`src/rtl/free_list_pkg.sv`:
```
// -----------------------------------------------------------------------------
// free_list_pkg
// Shared definitions for the rename-stage physical register free list and its
// neighbours (dispatch, RAT write port).
//   - Sizing constants: physical/architectural register counts, rename width,
//     free-list depth, tag width and the wrap-bit pointer width.
//   - FL_ALLOC_OUTPACKET: {tag, valid} packet describing one granted tag.
//   - popcount2: population count of a 2-bit slot mask.
// -----------------------------------------------------------------------------
package free_list_pkg;

  localparam int NUM_PREGS      = 64;
  localparam int NUM_AREGS      = 32;
  localparam int SCALAR         = 2;
  localparam int FL_DEPTH       = NUM_PREGS - NUM_AREGS;
  localparam int PREG_IDX_WIDTH = $clog2(NUM_PREGS);
  localparam int FL_IDX_WIDTH   = $clog2(FL_DEPTH);
  // One extra MSB on every pointer acts as the wrap bit, so full and empty
  // are distinguishable when the low index bits match.
  localparam int FL_PTR_WIDTH   = FL_IDX_WIDTH + 1;

  typedef struct packed {
    logic [PREG_IDX_WIDTH-1:0] tag;
    logic                      valid;
  } FL_ALLOC_OUTPACKET;

  function automatic logic [1:0] popcount2(input logic [1:0] v);
    return {1'b0, v[0]} + {1'b0, v[1]};
  endfunction

endpackage

```
`src/rtl/free_list.sv`:
```
// -----------------------------------------------------------------------------
// free_list
// Physical-register free list for the 2-way rename stage. Hands out new tags
// to the RAT, takes back the superseded tag (T_old) of each retiring
// instruction, and restores all speculative allocations on rollback.
//
// Ports
//   clock        system clock
//   reset        synchronous, active-high; highest priority
//   rollback     mispredict recovery (retire cycle of the branch)
//   alloc_req    per-slot rename request
//   alloc_ok     every requested tag granted this cycle (low = stall)
//   alloc_tag    granted tag per slot, 0 for non-requesting slots
//   retire_en    per-slot retire of an instruction with a destination
//   retire_told  per-slot superseded tag returned to the list
//   free_count   registered number of tags in the list
//
// Configuration macro: FREE_LIST_BYPASS_EN
//   defined   -> tags retiring this cycle may be allocated in the same cycle
//   undefined -> retiring tags become allocatable on the next cycle
// -----------------------------------------------------------------------------
module free_list
  import free_list_pkg::*;
(
  input  logic                                  clock,
  input  logic                                  reset,
  input  logic                                  rollback,
  input  logic [SCALAR-1:0]                     alloc_req,
  output logic                                  alloc_ok,
  output logic [SCALAR-1:0][PREG_IDX_WIDTH-1:0] alloc_tag,
  input  logic [SCALAR-1:0]                     retire_en,
  input  logic [SCALAR-1:0][PREG_IDX_WIDTH-1:0] retire_told,
  output logic [FL_PTR_WIDTH-1:0]               free_count
);

  logic [PREG_IDX_WIDTH-1:0] tag_buf [FL_DEPTH];

  logic [FL_PTR_WIDTH-1:0] head;
  logic [FL_PTR_WIDTH-1:0] arch_head;
  logic [FL_PTR_WIDTH-1:0] tail;
  logic [FL_PTR_WIDTH-1:0] count;

  logic [FL_PTR_WIDTH-1:0] head_next;
  logic [FL_PTR_WIDTH-1:0] arch_head_next;
  logic [FL_PTR_WIDTH-1:0] tail_next;

  logic [1:0]              n_req;
  logic [1:0]              n_ret;
  logic [FL_PTR_WIDTH:0]   avail;

  logic [FL_IDX_WIDTH-1:0] rd_idx0;
  logic [FL_IDX_WIDTH-1:0] rd_idx1;
  logic [FL_IDX_WIDTH-1:0] wr_idx0;
  logic [FL_IDX_WIDTH-1:0] wr_idx1;

  logic [PREG_IDX_WIDTH-1:0] ret_list [SCALAR];
  logic [PREG_IDX_WIDTH-1:0] pos_tag  [SCALAR];

  FL_ALLOC_OUTPACKET alloc_pkt [SCALAR];

  assign count      = tail - head;
  assign free_count = count;
  assign n_req      = popcount2(alloc_req);
  assign n_ret      = popcount2(retire_en);

  assign rd_idx0 = head[FL_IDX_WIDTH-1:0];
  assign rd_idx1 = rd_idx0 + FL_IDX_WIDTH'(1);
  assign wr_idx0 = tail[FL_IDX_WIDTH-1:0];
  assign wr_idx1 = wr_idx0 + FL_IDX_WIDTH'(1);

  // Retiring tags compacted in slot order: position 0 is the first retiring
  // slot, position 1 is only meaningful when both slots retire.
  always_comb begin
    ret_list[0] = retire_en[0] ? retire_told[0] : retire_told[1];
    ret_list[1] = retire_told[1];
  end

  // Tag available at allocation position p. With bypass, positions beyond the
  // registered count come from the tags retiring this cycle; those tags are
  // also written at tail, so the pointer arithmetic matches the plain case.
  always_comb begin
    pos_tag[0] = tag_buf[rd_idx0];
    pos_tag[1] = tag_buf[rd_idx1];
    avail      = {1'b0, count};
`ifdef FREE_LIST_BYPASS_EN
    avail = {1'b0, count} + {{(FL_PTR_WIDTH-1){1'b0}}, n_ret};
    if (count == '0) begin
      pos_tag[0] = ret_list[0];
      pos_tag[1] = ret_list[1];
    end else if (count == FL_PTR_WIDTH'(1)) begin
      pos_tag[1] = ret_list[0];
    end
`endif
  end

  // All-or-nothing grant; rollback squashes this cycle's renames entirely.
  assign alloc_ok = !rollback && (avail >= {{(FL_PTR_WIDTH-1){1'b0}}, n_req});

  // Requesting slots are compacted: slot 1 takes position 0 when slot 0 is idle.
  always_comb begin
    alloc_pkt[0].valid = alloc_req[0];
    alloc_pkt[0].tag   = pos_tag[0];
    alloc_pkt[1].valid = alloc_req[1];
    alloc_pkt[1].tag   = alloc_req[0] ? pos_tag[1] : pos_tag[0];
    for (int i = 0; i < SCALAR; i++) begin
      alloc_tag[i] = alloc_pkt[i].valid ? alloc_pkt[i].tag : '0;
    end
  end

  // Every retiring destination consumed one tag in program order, so the
  // committed read pointer advances in step with the write pointer. Rollback
  // rewinds the speculative pointer to the committed one, including this
  // cycle's retirements.
  always_comb begin
    tail_next      = tail + {{(FL_PTR_WIDTH-2){1'b0}}, n_ret};
    arch_head_next = arch_head + {{(FL_PTR_WIDTH-2){1'b0}}, n_ret};
    head_next      = head;
    if (rollback) begin
      head_next = arch_head_next;
    end else if (alloc_ok) begin
      head_next = head + {{(FL_PTR_WIDTH-2){1'b0}}, n_req};
    end
  end

  // Pointer and buffer update; reset seeds the list with the pregs that are
  // not part of the architectural reset mapping.
  always_ff @(posedge clock) begin
    if (reset) begin
      for (int i = 0; i < FL_DEPTH; i++) begin
        tag_buf[i] <= PREG_IDX_WIDTH'(NUM_AREGS + i);
      end
      head      <= '0;
      arch_head <= '0;
      tail      <= FL_PTR_WIDTH'(FL_DEPTH);
    end else begin
      if (retire_en[0]) begin
        tag_buf[wr_idx0] <= retire_told[0];
      end
      if (retire_en[1]) begin
        tag_buf[retire_en[0] ? wr_idx1 : wr_idx0] <= retire_told[1];
      end
      head      <= head_next;
      arch_head <= arch_head_next;
      tail      <= tail_next;
    end
  end

`ifndef SYNTHESIS
  logic [FL_PTR_WIDTH-1:0] occ_next;
  logic [FL_PTR_WIDTH-1:0] spec_next;
  logic [FL_PTR_WIDTH-1:0] span_next;

  assign occ_next  = tail_next - head_next;
  assign spec_next = head_next - arch_head_next;
  assign span_next = tail_next - arch_head_next;

  // Overflow, head passing tail, and arch_head passing head all show up as
  // an out-of-range modular distance between the pointers.
  always_ff @(posedge clock) begin
    if (!reset) begin
      assert (occ_next <= FL_PTR_WIDTH'(FL_DEPTH));
      assert (spec_next <= span_next);
      assert (spec_next <= FL_PTR_WIDTH'(FL_DEPTH));
    end
  end
`endif

endmodule

```
`config.mk`:
```
export PLATFORM = ihp-sg13g2
export DESIGN_NAME = free_list
export DESIGN_NICKNAME = d
export VERILOG_FILES = /design/src/rtl/free_list_pkg.sv /design/src/rtl/free_list.sv
export SDC_FILE = /design/constraint.sdc
export NUM_CORES = 1
export LEC_CHECK = 0
export BUFFER_PORTS_ARGS = -buffer_cell sg13g2_buf_2
export CAP_MARGIN = 20
export CORE_MARGIN = 18
export CORE_UTILIZATION = 46
export DETAILED_ROUTE_END_ITERATION = 16
export PLACE_DENSITY = 0.66
export SLEW_MARGIN = 10
export SYNTH_ARGS = -nofsm -noshare
export SYNTH_HDL_FRONTEND = slang
export SYNTH_SLANG_ARGS = --single-unit
export TNS_END_PERCENT = 5
```
`constraint.sdc`:
```
create_clock -name clock -period 3.6 [get_ports clock]
set_input_delay 0.18 -clock clock [delete_from_list [all_inputs] [get_ports clock]]
set_output_delay 0.18 -clock clock [all_outputs]
set_load 0.1 [all_outputs]
```
==> flow_summary.toml, run 1 <==
[status]
outcome = "finished, final reports clean"

[timing]
final_hold_viol_count = 0
rsz0062_at_grt = "no"
worst_slack_ns = 0.7144
finalCritPeriodShare_pct = 80.15
min_period_ns = 2.886
tightest_slew_ns = 1.091
fanout_violations = 0
fin_tns_setup_ns = 0
fin_worst_skew_ns = 0.01112
slew_headroom_pct = 56.47
final_number_of_setup_violating_endpoints = 0
fmaxAchievable_ghz = 0.3466
final-max-slew-violation-count = 0

[grt]
first_pass_grt_wire_length_um = 89760
overflow_after_grt = 0
grt_max_degree = 9
global_route.usage.total_pct = 11.40
grt_pass1_vias = 11070
initial_antenna_violation_count = 0

[cts]
cts_root_buffer = "buf_8"
post_cts.resized_instances = 0
cts_post_setup_buffers_inserted = 0
htree_num_levels = 2
ctsHoldBuffers = 0
insertion_delay_ns = 0.32
clk_pin_slew_worst_paths_ns = 0.03
numCtsBuffers = 32
clock_tree_from_tritoncts = "built"
clock-sinks = 215
cts-root-to-sink-buffers = 3

[pwr]
worst_ir_drop_vdd_mv = 4.307
total_leakage_power_nw = 1677
powerDensity_nw_per_um2 = 230.2

[routing]
detail_route.drc_violations = 0
routed_wl_um = 62080
drtPass1Iterations = 5
detail_route.wl_per_cell_um = 39.64
detail_route.iter0.violations = 967
routed-via-count = 11360
number_of_vias_per_cell = 7.255
antenna_left = 0

[synth]
ys_seq_elements = 215
synthMostInstantiatedCell = "dfrbpq_1"
netlist.area_leader.share_pct = 43.54
yosys_most_used_dff = "dfrbpq_1"
netlist_top_cells_area = "dfrbpq_1, mux4_1, a221oi_1"
seq_area_frac_synth_pct = 43.54
top_cells_by_count_synth = "dfrbpq_1, nand2_1, nor2b_1"
yosysWarningCount = 1
synth.lib_cells_used.distinct = 34
postSynthCellCount = 1280
cell_area_synth_um2 = 24200
post_synth.cell_area_avg_um2 = 18.90
synth.largest_area_cell = "dfrbpq_1"

[run]
cap_violations = 0

[floorplanning]
nWellTaps = 0
placement_rows = 60
die_h_um = 265.3
floorplan.die.width_um = 265.3
pin_count = 38
floorplan.initialDensity_pct = 46.59
die_area_um2 = 70410
coreArea_um2 = 51930

[setup_path]
end_kind = "output port"
worst_ep_required_time_ns = 3.42
cp.arrival_ns = 2.71
critical_path.startpoint_type = "flip-flop"
timing.setup.critical_path_class = "flip-flop to output port"
crit_path_max_fo = 8

[cells_and_area]
final_cell_count_no_fill = 1566
drive_above_1_share_pct = 9.195
n_antenna_cell = 0
fillCellCount = 2865
area_growth_syn_to_layout_pct = 13.22
final_net_count = 1585

[place]
dp.final_hpwl_um = 48960
placement.setup.worst_slack_ns = 1.081
port_buffers = 37
gpl.final_weighted_congestion = 0.5689
numPlacedInstances = 1532

[worst_hold_path]
worst_hold_path_type = "primary input to flip-flop"
## area by class of cell
| cell class | instances | area, µm² | share of cell area (%) |
|---|---|---|---|
| Timing Repair Buffer | 145 | 1127 | 4.113 |
| Clock buffer | 33 | 1388 | 5.067 |
| Clock inverter | 1 | 5.443 | 0.01987 |
| Multi-Input combinational cell | 926 | 12610 | 46.02 |
| Tie cell | 215 | 1560 | 5.696 |
| Sequential cell | 215 | 10530 | 38.45 |
| Inverter | 31 | 174.2 | 0.6358 |
## placed cells by master (no fill, tap or decap), drive strengths merged, types with 27 or more instances in the layout
| cell | synthesis | layout |
|---|---|---|
| dfrbpq | 215 | 215 |
| nor2 | 96 | 96 |
| mux4 | 114 | 114 |
| nand2 | 196 | 196 |
| nor2b | 120 | 120 |
| a221oi | 111 | 111 |
| nor3 | 40 | 40 |
| o21ai | 27 | 27 |
| tiehi | 1 | 215 |
| a22oi | 91 | 91 |
| buf | 107 | 178 |
| inv | 31 | 32 |
## cells by family after synthesis
| kind of cell | after synthesis | synth area share, % |
|---|---|---|
| xor+xnor | 28 | 1.680 |
| flops | 215 | 43.54 |
| mux | 125 | 18.78 |
| simple gates | 518 | 18.83 |
| compound gates | 255 | 12.80 |
| buf+inv | 138 | 4.335 |
| other cells | 1 | 0.03000 |
## worst max-delay path, stage by stage, from the launching register on
cell and delay (ns):
dfrbpq_1 0.24, buf_1 0.17, buf_2 0.21, buf_1 0.35, buf_1 0.40, mux4_1 0.32
mux4_1 0.19, nand2b_1 0.09, o21ai_1 0.05, a21oi_1 0.08, and2_1 0.09, buf_2 0.19
## worst paths after layout
path,start,to,slack (ns),cells past startpoint
setup reg to reg,tail[0],flip-flop,1.29,9
setup / recovery,head[0],alloc_tag[10],0.71,11
hold / removal,retire_told[9],tag_buf[15][3],0.14,3
hold reg to reg,tag_buf[1][4],tag_buf[1][4],0.30,2
## metrics by stage
stage / utilization [%] / power (mW) / area [µm²] / hold slack (ns)
final: 52.75 / 6.307 / 27390 / 0.1423
after global routing: 52.75 / 6.450 / 27390 / 0.1239
after CTS: 52.75 / 6.287 / 27390 / 0.1216
after detailed placement: 50.07 / 4.374 / 26000 / 0.2949
after global placement: 50.07 / 4.363 / 26000 / 0.2937
after floorplan: - / 4.152 / 25750 / 0.2683
## report_power, final
group / internal (mW) / switching (mW) / total (mW)
sequential: 3.13 / 0.0510 / 3.18
clock: 1.23 / 0.709 / 1.94
combinational: 0.560 / 0.628 / 1.19
## flip-flops by register name, summed over array words and instances, names as in the netlist, named ones only
register,count
arch_head,6
tag_buf,192
tail,6
head,6
## layer usage
metal   up-vias  global-route usage, %  routed length, µm
Metal1     5414                      -                  -
Metal2     5447                  25.56              28800
Metal3      477                  19.97              29720
Metal4       24                 0.6069               3379
Metal5        -                      0                185
Power figures use the tool's default switching activity.
==> run 2, diff against run 1 <==
==> constraint.sdc (replaced) <==
create_clock -name clock -period 2.9 [get_ports clock]
set_input_delay 0.145 -clock clock [delete_from_list [all_inputs] [get_ports clock]]
set_output_delay 0.145 -clock clock [all_outputs]
set_load 0.1 [all_outputs]
==> flow_summary.toml, run 2 (synthesis gave the netlist of run 1 again) <==
[grt]
grt_util_metal4_pct = 1.392
global_route.usage.total_pct = 11.79
grt_max_degree = 9
grt_pass1_vias = 11260
global_route_hottest_layer = "Metal2"
initial_antenna_violation_count = 0
overflow_after_grt = 0
first_pass_grt_wire_length_um = 92250
global_route.usage.metal2_pct = 27.29
globalRoutemetal3Util_pct = 19.38

[setup_path]
cp.arrival_ns = 2.41
worst_ep_required_time_ns = 2.76
timing.critical_path.slowest_stage_cell = "mux4_1"
timing.setup.critical_path_class = "flip-flop to output port"
end_kind = "output port"
critical_path.startpoint_type = "flip-flop"
worst-r2r-cell-count = 8
critical_path.cell_chain = "buf_1 -> buf_2 -> buf_1 -> buf_1 -> mux4_1 -> mux4_1 -> a21oi_1 -> a21oi_1 -> and2_1 -> buf_2"
cpMostUsedCell = "buf_1"
crit_path_max_fo = 8
r2r_setup_slk_ns = 0.75
worst_path_largest_cell_delay_ns = 0.30

[routing]
antenna_left = 0
detail_route.drc_violations = 0
drtPass1Iterations = 5
number_of_vias_per_cell = 7.169
detail_route.wl_per_cell_um = 39.94
detail_route.iter0.violations = 1012
routed-via-count = 11470
routed_wl_um = 63900

[place]
placement.setup.worst_slack_ns = 0.6946
port_buffers = 37
dp.final_hpwl_um = 49870
gpl.final_weighted_congestion = 0.5928

[cells_and_area]
area_growth_syn_to_layout_pct = 14.30
mostFrequentLayoutCells = "dfrbpq_1, tiehi, nand2_1"
final_net_count = 1619
n_antenna_cell = 0
fillCellCount = 2849
flip_flop_count_of_the_largest_register_after_layout = 192
drive_above_1_share_pct = 9.313
largest-register = "tag_buf"

[floorplanning]
floorplan.initialDensity_pct = 46.59
die_area_um2 = 70410
placement_rows = 60
coreArea_um2 = 51930
pin_count = 38
nWellTaps = 0
die_h_um = 265.3
floorplan.die.width_um = 265.3

[timing]
finalCritPeriodShare_pct = 88.15
final_hold_viol_count = 0
fin_tns_setup_ns = 0
worst_slack_ns = 0.3437
slew_headroom_pct = 76.70
final-max-slew-violation-count = 0
rsz0062_at_grt = "no"
min_period_ns = 2.556
fmaxAchievable_ghz = 0.3912
fanout_violations = 0
fin_worst_skew_ns = 0.01109
final_number_of_setup_violating_endpoints = 0
tightest_slew_ns = 0.5843

[cts]
clock-sinks = 215
cts_post_setup_buffers_inserted = 0
post_cts.resized_instances = 0
clk_pin_slew_worst_paths_ns = 0.03
ctsHoldBuffers = 0
clock_tree_from_tritoncts = "built"
cts_root_buffer = "buf_8"
insertion_delay_ns = 0.31
numCtsBuffers = 32
htree_num_levels = 2
cts-root-to-sink-buffers = 3

[pwr]
total_leakage_power_nw = 1662
powerDensity_nw_per_um2 = 284.1
worst_ir_drop_vdd_mv = 3.982

[run]
cap_violations = 0

[worst_hold_path]
hold-path-cell-count = 3
worst_hold_path_type = "primary input to flip-flop"

[status]
outcome = "finished, final reports clean"
-- run 2: final cells by class --
class | count | area, µm² | share of cell area [%]
multi-input cells | 926 | 12610 | 45.58
flip-flops and latches | 215 | 10530 | 38.09
tie cells | 215 | 1560 | 5.642
clock buffers | 33 | 1388 | 5.019
repair buffers | 179 | 1388 | 5.019
inverters | 31 | 174.2 | 0.6298
clock inverters | 1 | 5.443 | 0.01968
-- run 2: final timing paths --
| kind | startpoint | end |
|---|---|---|
| worst min register to register | tag_buf[14][0] | tag_buf[14][0] |
| worst min-delay path | retire_told[11] | tag_buf[10][5] |
| worst max-delay path | head[1] | alloc_tag[6] |
| worst max register to register | tail[1] | tag_buf[20][5] |
-- run 2: metrics by stage --
| step | utilization (%) | cell area (µm²) | power (mW) | hold WS, ns | std cells |
|---|---|---|---|---|---|
| after detailed placement | 50.57 | 26260 | 5.467 | 0.2890 | 1566 |
| after floorplan | - | 25750 | 5.154 | 0.2683 | 1494 |
| after global routing | 53.26 | 27660 | 8.046 | 0.09392 | 1600 |
| after global placement | 50.57 | 26260 | 5.454 | 0.2855 | 1566 |
| final | 53.26 | 27660 | 7.858 | 0.1012 | 1600 |
| after CTS | 53.26 | 27660 | 7.845 | 0.08756 | 1600 |
-- run 2: power breakdown --
group          internal (mW)  switching (mW)
registers               3.89          0.0687
clock network           1.52           0.869
logic                  0.703           0.806
-- run 2: metal layers --
metal	up-vias	wire length (µm)
Metal4	25	4441
Metal5	-	264
Metal1	5483	-
Metal2	5482	30230
Metal3	481	28970
-- run 2: critical path: cells and delay by family, from the launching register on --
family | cells | cell delay [ns]
muxes | 2 | 0.49
DFF | 1 | 0.24
AOI/OAI and AO/OA | 2 | 0.16
and+or+nand+nor | 1 | 0.09
buffers and inverters | 5 | 1.12
==> run 3, diff against run 2 <==
--- a/config.mk
+++ b/config.mk
@@ -5,12 +5,13 @@
 export SDC_FILE = /design/constraint.sdc
 export NUM_CORES = 1
 export LEC_CHECK = 0
-export BUFFER_PORTS_ARGS = -buffer_cell sg13g2_buf_2
+export BUFFER_PORTS_ARGS = -buffer_cell sg13g2_buf_1
 export CAP_MARGIN = 20
 export CORE_MARGIN = 18
 export CORE_UTILIZATION = 46
+export CTS_BUF_LIST = sg13g2_buf_8
 export DETAILED_ROUTE_END_ITERATION = 16
-export PLACE_DENSITY = 0.66
+export PLACE_DENSITY = 0.65
 export SLEW_MARGIN = 10
 export SYNTH_ARGS = -nofsm -noshare
 export SYNTH_HDL_FRONTEND = slang
==> flow_summary.toml, run 3 (synthesis gave the netlist of run 1 again) <==
[cts]
post_cts.resized_instances = 0
cts-root-to-sink-buffers = 3
numCtsBuffers = 32
htree_num_levels = 2
clock_tree_from_tritoncts = "built"
cts_root_buffer = "buf_8"
clk_pin_slew_worst_paths_ns = 0.03
insertion_delay_ns = 0.28
cts_post_setup_buffers_inserted = 0
clock-sinks = 215
ctsHoldBuffers = 0

[setup_path]
timing.setup.critical_path_class = "flip-flop to output port"
regToRegEndpoint = "head[1]"
worst_ep_required_time_ns = 2.76
worst-r2r-cell-count = 9
critical_path.startpoint_type = "flip-flop"
crit-reg2reg-launch = "head[1]"
cp.arrival_ns = 2.37
end_kind = "output port"
crit_path_max_fo = 8
r2r_setup_slk_ns = 0.72

[cells_and_area]
largest-register = "tag_buf"
final_net_count = 1612
mostFrequentLayoutCells = "dfrbpq_1, tiehi, nand2_1"
final_core_utilization_pct = 51.93
n_antenna_cell = 0
drive_above_1_share_pct = 7.345
flip_flop_count_of_the_largest_register_after_layout = 192
area_growth_syn_to_layout_pct = 11.44

[routing]
dr_wl_metal3_um = 29330
detailroute.wirelength.metal4_um = 4219
top_sig_layer = "Metal5"
number_of_vias_per_cell = 7.153
detail_route.drc_violations = 0
antenna_left = 0
detail_route.wl_per_cell_um = 39.45
wirelength_metal2_um = 29160
routed_wl_um = 62850
routed-via-count = 11390
detail_route.iter0.violations = 940
drtPass1Iterations = 4

[timing]
final_number_of_setup_violating_endpoints = 0
fmaxAchievable_ghz = 0.3975
fin_tns_setup_ns = 0
fin_worst_skew_ns = 0.01575
tightest_slew_ns = 0.6125
fanout_violations = 0
finalCritPeriodShare_pct = 86.74
rsz0062_at_grt = "no"
final-max-slew-violation-count = 0
min_period_ns = 2.516
final_hold_viol_count = 0
slew_headroom_pct = 75.57

[pwr]
total_leakage_power_nw = 1693
worst_ir_drop_vdd_mv = 4.207
powerDensity_nw_per_um2 = 260.8
total_power_mw = 7.033

[worst_hold_path]
worst_hold_path_type = "primary input to flip-flop"
hold_path_end = "arch_head[5]"
holdCritStartpoint = "reset"
hold-path-cell-count = 2

[floorplanning]
die_area_um2 = 70410
floorplan.initialDensity_pct = 46.59
nWellTaps = 0
placement_rows = 60
floorplan.die.width_um = 265.3
pin_count = 38
coreArea_um2 = 51930
die_h_um = 265.3

[place]
port_buffers = 37
dp.final_hpwl_um = 49280
gpl.final_weighted_congestion = 0.5897

[grt]
grt_max_degree = 9
grt_pass1_vias = 11380
global_route.usage.total_pct = 11.55
initial_antenna_violation_count = 0
overflow_after_grt = 0
first_pass_grt_wire_length_um = 90640

[run]
cap_violations = 0

[status]
outcome = "finished, final reports clean"
run 3: metal layers:
| layer | global-route usage [%] | up-vias |
|---|---|---|
| Metal5 | 0.05437 | - |
| Metal4 | 0.8521 | 12 |
| Metal3 | 19.57 | 497 |
| Metal2 | 26.44 | 5416 |
| Metal1 | - | 5469 |
run 3: worst max path at each step:
| stage | start | endpoint | slack (ns) | cells after the start |
|---|---|---|---|---|
| floorplan | flip-flop | alloc_tag[11] | 0.94 | 9 |
| global placement | head[0] | alloc_tag[10] | 0.69 | 11 |
| detailed placement | head[0] | alloc_tag[10] | 0.67 | 11 |
| CTS | head[0] | alloc_tag[10] | 0.36 | 11 |
| global route | head[0] | alloc_tag[10] | 0.23 | 11 |
| finish | flip-flop | alloc_tag[2] | 0.38 | 7 |
run 3: per-stage QoR:
step	worst slack (ns)	hold WS, ns	cells	cell area [µm²]
6_report	0.3844	0.1222	1593	26960
5_1_grt	0.2318	0.1154	1593	26960
4_1_cts	0.3633	0.1077	1593	26960
3_5_place_dp	0.6696	0.2882	1559	26180
3_3_place_gp	0.6850	0.2847	1559	26180
2_1_floorplan	0.9420	0.2683	1494	25750
run 3: worst max-delay path, stage by stage (launching register included):
cell,delay (ns)
dfrbpq_1,0.41
buf_2,0.27
buf_1,0.36
mux4_1,0.32
mux4_1,0.19
mux2_1,0.17
and2_1,0.09
buf_1,0.29
run 3: area by class of cell:
type | count | area [µm²]
Sequential cell | 215 | 10530
Clock inverter | 1 | 5.443
Inverter | 31 | 174.2
Clock buffer | 33 | 778.4
Fill cell | 2862 | 24960
Tie cell | 215 | 1560
Timing Repair Buffer | 172 | 1306
Multi-Input combinational cell | 926 | 12610
run 3: where the power goes:
group	internal, mW	switching (mW)	total (mW)
Sequential	3.88	0.0714	3.95
Combinational	0.691	0.790	1.48
Clock	0.840	0.758	1.60
Total	5.41	1.62	7.03
